--- config.mk ---
export PLATFORM = ihp-sg13g2
export DESIGN_NAME = cpu_sequencer
export DESIGN_NICKNAME = d
export VERILOG_FILES = /design/src/rtl/cpu_seq_pkg.sv /design/src/rtl/cpu_seq_timeout.sv /design/src/rtl/cpu_sequencer.sv
export SDC_FILE = /design/constraint.sdc
export NUM_CORES = 1
export LEC_CHECK = 0
export ABC_CLOCK_PERIOD_IN_PS = 1600
export BUFFER_PORTS_ARGS = -buffer_cell sg13g2_buf_4
export CAP_MARGIN = 15
export CORE_AREA = 25 25 89 92
export DETAILED_ROUTE_END_ITERATION = 12
export DIE_AREA = 0 0 114 117
export GPL_TIMING_DRIVEN = 0
export PLACE_DENSITY = 0.81
export SKIP_LAST_GASP = 1
export SYNTH_ARGS = -nofsm -noshare
export SYNTH_HDL_FRONTEND = slang
export SYNTH_SLANG_ARGS = --single-unit
--- constraint.sdc ---
create_clock -name clk -period 1.6 [get_ports clk]
set_clock_uncertainty 0.15 [all_clocks]
set_input_delay 0.48 -clock clk [delete_from_list [all_inputs] [get_ports clk]]
set_output_delay 0.48 -clock clk [all_outputs]
set_load 0.03 [all_outputs]
--- src/rtl/cpu_seq_pkg.sv ---
// Shared definitions for the multi-cycle CPU control sequencer:
// state encoding and memory address-select values.
package cpu_seq_pkg;

  typedef enum logic [2:0] {
    ST_IDLE   = 3'd0,
    ST_FETCH  = 3'd1,
    ST_DECODE = 3'd2,
    ST_EXEC   = 3'd3,
    ST_MEM    = 3'd4,
    ST_HALT   = 3'd5,
    ST_FAULT  = 3'd6
  } state_t;

  // Memory address mux select: program counter or data address.
  localparam logic ADDR_PC   = 1'b0;
  localparam logic ADDR_DATA = 1'b1;

endpackage

--- src/rtl/cpu_seq_timeout.sv ---
// Memory wait counter for the sequencer. Counts cycles spent waiting on
// mem_ready and raises tc once TIMEOUT_CYCLES-1 wait cycles have elapsed.
// The counter saturates at terminal count so it never wraps back to zero.
module cpu_seq_timeout #(
  parameter int TIMEOUT_CYCLES = 16
) (
  input  logic clk,
  input  logic reset,
  input  logic clear,
  input  logic inc,
  output logic tc
);

  localparam int W = (TIMEOUT_CYCLES > 2) ? $clog2(TIMEOUT_CYCLES) : 1;

  logic [W-1:0] count_reg;

  // Wait-cycle counter: cleared on state entry, advanced while memory stalls.
  always_ff @(posedge clk or posedge reset) begin
    if (reset) begin
      count_reg <= '0;
    end else if (clear) begin
      count_reg <= '0;
    end else if (inc && !tc) begin
      count_reg <= count_reg + W'(1);
    end
  end

  assign tc = (count_reg == W'(TIMEOUT_CYCLES - 1));

endmodule

--- src/rtl/cpu_sequencer.sv ---
// Multi-cycle control sequencer: FETCH -> DECODE -> EXEC | MEM, sharing
// one memory port between instruction fetch and data access.
// Optional feature: define CPU_SEQ_MEM_TIMEOUT_EN to fault the sequencer
// when mem_ready stays low for TIMEOUT_CYCLES cycles in FETCH or MEM.
module cpu_sequencer
  import cpu_seq_pkg::*;
#(
  parameter int CNT_W          = 16,
  parameter int TIMEOUT_CYCLES = 16
) (
  input  logic             clk,
  input  logic             reset,
  input  logic             run,
  input  logic             dec_ld,
  input  logic             dec_st,
  input  logic             dec_br,
  input  logic             dec_wr,
  input  logic             dec_halt,
  input  logic             mem_ready,
  output logic             mem_req,
  output logic             mem_we,
  output logic             addr_sel,
  output logic             ir_load,
  output logic             pc_inc,
  output logic             pc_load,
  output logic             reg_wr,
  output logic [2:0]       state,
  output logic             halted,
  output logic             fault,
  output logic [CNT_W-1:0] instr_count
);

  if (TIMEOUT_CYCLES < 2) begin : g_bad_timeout
    $error("cpu_sequencer: TIMEOUT_CYCLES must be at least 2");
  end

  state_t           state_reg, state_next;
  logic             run_sample, run_prev;
  logic             run_rise;
  logic             retire;
  logic             timeout_hit;
  logic [CNT_W-1:0] count_reg;

  // run is sampled once, then a second flop detects the sampled rising edge;
  // this gives the two-cycle resume latency and ignores a held-high level.
  always_ff @(posedge clk or posedge reset) begin
    if (reset) begin
      run_sample <= 1'b0;
      run_prev   <= 1'b0;
    end else begin
      run_sample <= run;
      run_prev   <= run_sample;
    end
  end

  assign run_rise = run_sample & ~run_prev;

`ifdef CPU_SEQ_MEM_TIMEOUT_EN
  cpu_seq_timeout #(
    .TIMEOUT_CYCLES(TIMEOUT_CYCLES)
  ) u_timeout (
    .clk   (clk),
    .reset (reset),
    .clear (state_next != state_reg),
    .inc   (((state_reg == ST_FETCH) || (state_reg == ST_MEM)) && !mem_ready),
    .tc    (timeout_hit)
  );
  assign fault = (state_reg == ST_FAULT);
`else
  assign timeout_hit = 1'b0;
  assign fault       = 1'b0;
`endif

  // State register.
  always_ff @(posedge clk or posedge reset) begin
    if (reset) begin
      state_reg <= ST_IDLE;
    end else begin
      state_reg <= state_next;
    end
  end

  // Next-state and strobe decode; mem_req depends on state only.
  always_comb begin
    state_next = state_reg;
    mem_req    = 1'b0;
    mem_we     = 1'b0;
    addr_sel   = ADDR_PC;
    ir_load    = 1'b0;
    pc_inc     = 1'b0;
    pc_load    = 1'b0;
    reg_wr     = 1'b0;
    retire     = 1'b0;
    case (state_reg)
      ST_IDLE: begin
        if (run_rise) state_next = ST_FETCH;
      end
      ST_FETCH: begin
        mem_req  = 1'b1;
        addr_sel = ADDR_PC;
        if (mem_ready) begin
          ir_load    = 1'b1;
          pc_inc     = 1'b1;
          state_next = ST_DECODE;
        end else if (timeout_hit) begin
          state_next = ST_FAULT;
        end
      end
      ST_DECODE: begin
        if (dec_halt)              state_next = ST_HALT;
        else if (dec_st || dec_ld) state_next = ST_MEM;
        else                       state_next = ST_EXEC;
      end
      ST_EXEC: begin
        reg_wr     = dec_wr;
        pc_load    = dec_br;
        retire     = 1'b1;
        state_next = ST_FETCH;
      end
      ST_MEM: begin
        mem_req  = 1'b1;
        addr_sel = ADDR_DATA;
        mem_we   = dec_st;
        if (mem_ready) begin
          reg_wr     = dec_ld & ~dec_st;
          retire     = 1'b1;
          state_next = ST_FETCH;
        end else if (timeout_hit) begin
          state_next = ST_FAULT;
        end
      end
      ST_HALT: begin
        if (run_rise) state_next = ST_FETCH;
      end
      ST_FAULT: begin
        state_next = ST_FAULT;
      end
      default: begin
        state_next = ST_IDLE;
      end
    endcase
  end

  // Retired-instruction counter, wraps naturally at 2^CNT_W.
  always_ff @(posedge clk or posedge reset) begin
    if (reset) begin
      count_reg <= '0;
    end else if (retire) begin
      count_reg <= count_reg + CNT_W'(1);
    end
  end

  assign state       = state_reg;
  assign halted      = (state_reg == ST_HALT);
  assign instr_count = count_reg;

endmodule

# Word-level counts from Yosys, hierarchy flattened
# Index checks and enable logic that the tools add are counted.
# op_classes
add_sub_neg,1
n_eq_ne,9
muxes,15
bitwise,4
reduce_logical,5
# ops
operator,n
$pmux W3 S6,1
$add A16 B1 Y16 const B,1
$mux W3,5
$eq A3 B3 Y1 const B,3
$mux W1,7
$eq A3 B2 Y1 const B,2
$ne A2 B2 Y1 const B,2
$pmux W1 S2,2
$reduce_or A2 Y1,2
$eq A3 B1 Y1 const B,1
$logic_not A3 Y1,1
$reduce_and A3 Y1,1
$and A1 B1 Y1,2
$ne A2 B1 Y1 const B,1
$not A1 Y1,2
$logic_or A1 B1 Y1,1
# totals
reg_bits,21
out_inout_bits,28
elab_cells,38

# Logic depth before layout (Yosys ltp)
# Gate-level depths: netlist of the first run.
# logic_depth
ltp_word,4
depth_mapped,6
ltp_nobuf,4

# Worst setup path after synthesis of the first run
# Ideal clock, no wire load.
# synth_path
kind,input to output
startpoint,input mem_ready
endpoint,output pc_inc
arrival_time_ps,1251
required_ps,970
path_slack_ps,-281
path_stages,3
cell_sequence,inv_1 nor4_1 buf_1
# synth_via
elab_chain_len,2
# synth_lines
element,line_no,text
"start, declared",cpu_sequencer.sv:19,"input logic mem_ready,"
$mux W1 (2 in a row),-,
"end, declared",cpu_sequencer.sv:24,"output logic pc_inc,"
# Every way passes these cells.

# Worst setup path after layout of the first run
# layout_path
startpoint,input mem_ready
endpoint,output ir_load
# layout_via
elab_chain_len,2
# layout_lines
element,line_no,text
$mux W1,cpu_sequencer.sv:101,if (mem_ready) begin
$mux W1,cpu_sequencer.sv:94,case (state_reg)
"end, declared",cpu_sequencer.sv:23,"output logic ir_load,"
# Every way passes these cells.

==> summary.md, run 1 <==
| Metric | Value |
|---|---|
| Status | `finished, final reports clean` |
| # Taps | `0` |
| Final Max Slew Viols | `0` |
| ANT nets after route | `0` |
| RSZ-0062 raised after global routing | `true` |
| Number of clock sinks | `21` |
| Total clock buffers created by CTS | `5` |
| Antenna Cells | `0` |
| CP endpoint kind | `output port` |
| Worst IR Drop VDD | `10.5 mV` |
| Required @ worst endpoint | `between 900 and 1000 ps` |
| Worst setup SP type | `input port` |
| Initial core utilization | `0.490` |
| Max Cap Violations | `0` |
| Top-count cell post-synth | `dfrbpq_1` |
| Syn Nets | `between 100 and 150` |
| Synth-to-Final Area Change | `44.9%` |
| Cell count after synthesis | `112` |
| Critical path arrival | `960 ps` |
| FMAX | `between 600 and 700 MHz` |
| FILL cells | `192` |
| Vias per inst | `~5.6` |
| WS Path Type | `input port to output port` |
| DP Cell Count | `between 150 and 200` |
| Relative slew slack | `0.893` |
| FF-to-FF setup slack | `between 100 and 150 ps` |
| Iter 0 DRT Violations | `73` |
| Antenna violations before repair | `0` |
| Hold Crit Start | `run_sample` |
| Finished layout cell area | `~2900 µm²` |
| GPL Wtd Cong | `approximately 0.55` |
| Gate power share | `0.452` |
| Die ar. | `13300 µm²` |
| H-tree levels | `2` |
| Tcrit/Tclk final | `0.994` |
| Routed via count | `~1000` |
| Sw Pwr | `roughly 0.61 mW` |
| Clock root buffer | `buf_2` |
| Dpl ws | `-61.6 ps` |
| Worst setup margin | `9.74 ps` |
| Clk pin slew, worst setup/hold paths | `60 ps` |
| HPWL after DPL | `between 3000 and 4000 µm` |
| Io pins | `37` |
| Tot GR Track Use | `0.0499` |
| Pint | `roughly 1.3 mW` |
| Post-synth top flop | `dfrbpq_1` |
| DRC errors left | `0` |
| WL/cell | `25.8 µm` |
| Count of final hold-check violations | `0` |
| Worst Hold Endpoint | `run_prev` |
| Final Setup Violations | `0` |
| Synth top cells by count | `dfrbpq_1, xnor2_1, nor3_1` |
| Hold slack | `around 61 ps` |
| CTS tree | `done` |
| Worst skew pair latency | `between 150 and 200 ps` |
| Crit Reg-Reg Endpoint | `state[1]` |
| Non-Filler Instances | `between 150 and 200` |
| Power density over the cells | `approximately 670 nW/µm²` |
| Number of flip-flops in the largest register | `16` |
| Pleak | `around 100 nW` |
| Total power draw | `~1.9 mW` |
| Worst flop-to-flop path startpoint | `state[1]` |
| Synthesis-stage register bit count | `21` |
| Synth top area share | `0.515` |
| Grt total ovfl | `0` |
| Yosys warns | `1` |
| Hold Path Class | `flop to flop` |
| Proportion of layout cells with a drive suffix above 1 | `0.339` |
| Number of global-route vias before repair | `between 900 and 1000` |
| Util after Layout | `0.710` |
| Reg power frac | `0.457` |
| Die Width | `approximately 110 µm` |
| Clock network fraction of design power | `0.091` |
| Post-route minimum period | `~1600 ps` |
| Seq/Total Area, Yosys | `0.515` |
| Yosys cell types | `28` |
| Setup_tns | `0 ps` |
| WHS Path Cells | `0` |
| Main area contributors after synthesis | `dfrbpq_1, xnor2_1, xor2_1` |
| Area leader, netlist | `dfrbpq_1` |
| Worst Max-Slew Pin Slew | `about 270 ps` |
| Sw Share | `0.314` |
| DP Area | `between 2000 and 3000 µm²` |
| Cells on worst reg2reg path | `12` |
| Die H | `approximately 120 µm` |
| Max FO, Critical Path | `3` |
| Layout Nets | `~190` |
| Core area | `approximately 4100 µm²` |
| First-pass GRT wire length | `7140 µm` |
| CTS Buffer Depth | `2` |
| Syn avg cell area | `17.8 µm²` |
| Drt pass-1 iters | `4` |
| Largest net degree at the start of global routing | `9` |
| Hold_buf cts | `0` |
| Max-fanout violation count | `0` |
| Synth Cell Area | `2000 µm²` |
| Drt total wl | `between 4000 and 5000 µm` |
| Rows | `17` |
| Port Buf Inserts | `35` |
==> timing repair <==
item                                    CTS  global route
resized for setup                        17            12
pin swaps                                 1             6
setup buffers                            15             8
endpoints found under the setup margin    8             7
==> power groups by stage <==
stage / Sequential, mW / Clock [mW] / Combinational [mW]
floorplan: 0.969 / 0 / 0.351
global placement: 0.906 / 0 / 0.659
detailed placement: 0.894 / 0 / 0.717
CTS: 0.879 / 0.183 / 0.788
global route: 0.895 / 0.206 / 0.946
finish: 0.888 / 0.176 / 0.877
==> layout by cell type (no fill, tap or decap), types with 4 or more instances in the layout <==
cell type / netlist / routed
buf_4: 2 / 30
xnor2_1: 9 / 9
buf_8: 0 / 8
buf_1: 3 / 25
xor2_1: 7 / 7
dfrbpq_1: 21 / 18
inv_1: 7 / 7
and2_1: 5 / 4
o21ai_1: 4 / 4
buf_2: 1 / 8
nand4_1: 7 / 7
nand2_1: 5 / 4
nor2_1: 6 / 4
nor3_1: 8 / 8
==> layer usage <==
layer | up-vias | track usage | wire length (µm)
Metal1 | 531 | - | -
Metal2 | 460 | 0.131 | 2600
Metal3 | 21 | 0.0736 | 1960
Metal4 | 0 | 0.000348 | 83
Metal5 | - | 0 | 0
==> layout make-up <==
class,count,area [µm²],share of cell area
Tie cell,1,7.26,0.00251
Buffer,4,47.2,0.0163
Timing Repair Buffer,63,831,0.287
Sequential cell,21,1030,0.358
Clock inverter,3,16.3,0.00565
Clock buffer,5,45.4,0.0157
Inverter,7,54.4,0.0188
Multi-Input combinational cell,76,856,0.296
==> how the worst max path moves through the flow <==
stage / start / to
floorplan: mem_ready / pc_inc
global placement: mem_ready / reg_wr
detailed placement: state[0] / pc_inc
CTS: state[1] / pc_inc
global route: state[1] / reg_wr
finish: mem_ready / ir_load
==> worst max-delay path, stage by stage <==
cell and delay (ps):
buf_8 60, inv_8 20, nor4_2 190, buf_2 130, buf_8 80
==> cell families (layout without fill, tap and decap cells) <==
logic type / after synthesis / count (layout) / share of synthesized area
and+or+nand+nor: 50 / 50 / 0.244
AOI/OAI and AO/OA: 10 / 10 / 0.0491
other: 1 / 1 / 0.00364
DFF: 21 / 21 / 0.515
xor gates and xnor gates: 16 / 16 / 0.116
buffers and inverters: 14 / 82 / 0.0718
Power figures use the tool's default switching activity.
==> run 2, diff against run 1 <==
--- a/config.mk
+++ b/config.mk
@@ -8,11 +8,11 @@
 export ABC_CLOCK_PERIOD_IN_PS = 1600
 export BUFFER_PORTS_ARGS = -buffer_cell sg13g2_buf_4
 export CAP_MARGIN = 15
-export CORE_AREA = 25 25 89 92
+export CORE_AREA = 25 25 108 111
 export DETAILED_ROUTE_END_ITERATION = 12
-export DIE_AREA = 0 0 114 117
+export DIE_AREA = 0 0 133 136
 export GPL_TIMING_DRIVEN = 0
-export PLACE_DENSITY = 0.81
+export PLACE_DENSITY = 0.53
 export SKIP_LAST_GASP = 1
 export SYNTH_ARGS = -nofsm -noshare
 export SYNTH_HDL_FRONTEND = slang
==> constraint.sdc (replaced) <==
create_clock -name clk -period 1.6 [get_ports clk]
set_clock_uncertainty 0.15 [all_clocks]
set_input_delay 0.08 -clock clk [delete_from_list [all_inputs] [get_ports clk]]
set_output_delay 0.08 -clock clk [all_outputs]
set_load 0.03 [all_outputs]
==> run 2 against run 1 <==
Routed wire length is 11% lower. Fmax is 11% higher. Die area is 36% higher. Worst hold slack worse by 39 ps. Clock power is 35% higher. Combinational power is 20% lower. Final cell count is 8.3% lower. Design area is 7.2% lower. Sequential share of layout area is 2.6 points higher. Global-route usage is 1.7 points lower. Critical path type is now flop to flop.
==> summary.md, run 2 (synthesis gave the netlist of run 1 again) <==
| Metric | Value |
|---|---|
| Crit path from | `state[0]` |
| Pleak | `279 nW (+180%)` |
| Non-Filler Instances | `165 (-8.3%)` |
| Commonest non-fill, non-tap cell in the layout | `buf_4` |
| Tcrit/Tclk final | `0.897 (-0.0971)` |
| Worst flop-to-flop path startpoint | `state[0]` |
| Io pins | `37 (unchanged)` |
| Hold Path Class | `input port to flop` |
| DP Cell Count | `156 (unchanged)` |
| HPWL after DPL | `3320 µm (-1.8%)` |
| GPL Wtd Cong | `0.533 (-2.8%)` |
| RSZ-0062 raised after global routing | `false` |
| Layout Nets | `173 (-8.0%)` |
| Final Setup Violations | `0 (unchanged)` |
| Core area | `6870 µm² (+69%)` |
| Number of flip-flops in the largest register | `16 (unchanged)` |
| Worst setup SP type | `flop` |
| Cells on worst reg2reg path | `8 (-4)` |
| Drt total wl | `4130 µm (-11%)` |
| Grt Metal3 use | `0.0551 (-0.0185)` |
| Iter 0 DRT Violations | `71 (-2.7%)` |
| Required @ worst endpoint | `1510 ps (+540 ps)` |
| WL/cell | `25.0 µm (-3.1%)` |
| CTS tree | `done` |
| Total power draw | `1.83 mW (-5.9%)` |
| Metal4 Usage GRT | `0 (-0.000348)` |
| Tot GR Track Use | `0.0332 (-0.0168)` |
| Worst IR Drop VDD | `3.91 mV (-63%)` |
| FMAX | `697 MHz (+11%)` |
| Port Buf Inserts | `35 (unchanged)` |
| Grt Metal2 use | `0.0807 (-0.0505)` |
| Antenna violations before repair | `0 (unchanged)` |
| Antenna Cells | `0 (unchanged)` |
| Clock root buffer | `buf_4` |
| DRC errors left | `0 (unchanged)` |
| Relative slew slack | `0.871 (-0.0225)` |
| Number of clock sinks | `21 (unchanged)` |
| ANT nets after route | `0 (unchanged)` |
| Clk pin slew, worst setup/hold paths | `40 ps (-20 ps)` |
| Total clock buffers created by CTS | `5 (unchanged)` |
| Die ar. | `18100 µm² (+36%)` |
| Grt total ovfl | `0 (unchanged)` |
| Worst Max-Slew Pin Slew | `324 ps (+56.4 ps)` |
| Commonest cells after routing, fill and taps aside | `buf_4, dfrbpq_1, buf_1, inv_1, xnor2_1` |
| Die H | `136 µm (+16%)` |
| Setup_tns | `0 ps (unchanged)` |
| Layer with the highest usage | `Metal2` |
| First-pass GRT wire length | `6470 µm (-9.4%)` |
| Drt pass-1 iters | `4 (unchanged)` |
| Routed via count | `926 (-8.5%)` |
| Cell mode on critical path | `buf_1` |
| Vias per inst | `5.61 (-0.18%)` |
| Final Max Slew Viols | `0 (unchanged)` |
| Critical path arrival | `1350 ps (+390 ps)` |
| Max Cap Violations | `0 (unchanged)` |
| Cell Chain, Critical Path | `buf_16, buf_1, nor2_1, a22oi_1, buf_1, buf_1, nor3_1, xor2_1` |
| Worst skew pair latency | `190 ps (about the same)` |
| CP peak stage delay | `230 ps (+40 ps)` |
| Initial core utilization | `0.291 (-0.199)` |
| Rows | `22 (+5)` |
| Post-route minimum period | `1430 ps (-155 ps)` |
| Largest net degree at the start of global routing | `9 (unchanged)` |
| Post-CTS setup buffer count | `0 (-15)` |
| Count of final hold-check violations | `0 (unchanged)` |
| Slowest cell on crit path | `dfrbpq_1` |
| Status | `finished, final reports clean` |
| Max FO, Critical Path | `8 (+5)` |
| H-tree levels | `2 (unchanged)` |
| FF-to-FF setup slack | `170 ps (+40 ps)` |
| Proportion of layout cells with a drive suffix above 1 | `0.279 (-0.0601)` |
| Number of global-route vias before repair | `994 (+0.61%)` |
| WS Path Type | `flop to flop` |
| Max-fanout violation count | `0 (unchanged)` |
| CTS Buffer Depth | `2 (unchanged)` |
| Crit Reg-Reg Endpoint | `instr_count[12]` |
| Synth-to-Final Area Change | `34.5%` |
| CP endpoint kind | `flop` |
| # Taps | `0 (unchanged)` |
| CP endpoint | `instr_count[12]` |
| Die Width | `133 µm (+17%)` |
| Power density over the cells | `680 nW/µm² (+1.3%)` |
-- run 2: where the power goes --
part	switching [mW]	internal, mW
Clock	0.116	0.121
Sequential	0.0667	0.823
Combinational	0.372	0.328
Total	0.554	1.27
-- run 2: final cells by class --
class | count | area (µm²)
Fill cell | 432 | 4180
Sequential cell | 21 | 1030
Multi-Input combinational cell | 76 | 827
Timing Repair Buffer | 45 | 590
Buffer | 7 | 105
Clock buffer | 5 | 72.6
Inverter | 7 | 38.1
Clock inverter | 3 | 16.3
Tie cell | 1 | 7.26
-- run 2: worst max-delay path: cells and delay by family, from the launching register on --
family          cells  cell delay [ps]
simple gates        2              230
flops               1              230
xor+xnor            1              130
buf+inv             4              520
compound gates      1               70
-- run 2: how the worst min path moves through the flow --
stage,start,end,cells after the start
after floorplan,run,run_sample,0
after global placement,run,run_sample,1
after detailed placement,run,run_sample,1
after CTS,mem_ready,state[0],4
after global routing,mem_ready,state[1],4
final,mem_ready,state[0],4
-- run 2: through the flow --
step / hold WS, ps / util / setup WS [ps] / instance area, µm²
floorplan: -37.8 / - / 131 / 2000
global placement: 22.3 / 0.365 / 334 / 2500
detailed placement: 24.1 / 0.374 / 170 / 2570
CTS: 7.99 / 0.390 / 97.1 / 2670
global route: 41.4 / 0.391 / 25.6 / 2690
finish: 22.4 / 0.391 / 165 / 2690
-- run 2: layer usage --
layer,vias up,routed length [µm]
Metal5,-,0
Metal4,0,46
Metal3,16,1960
Metal2,406,2110
Metal1,504,-
-- run 2: what timing repair did --
item / CTS / global route
resized for setup: 0 / 1
hold buffers: 1 / 0
setup endpoints to repair: 0 / 1
endpoints found under the hold margin: 1 / 0
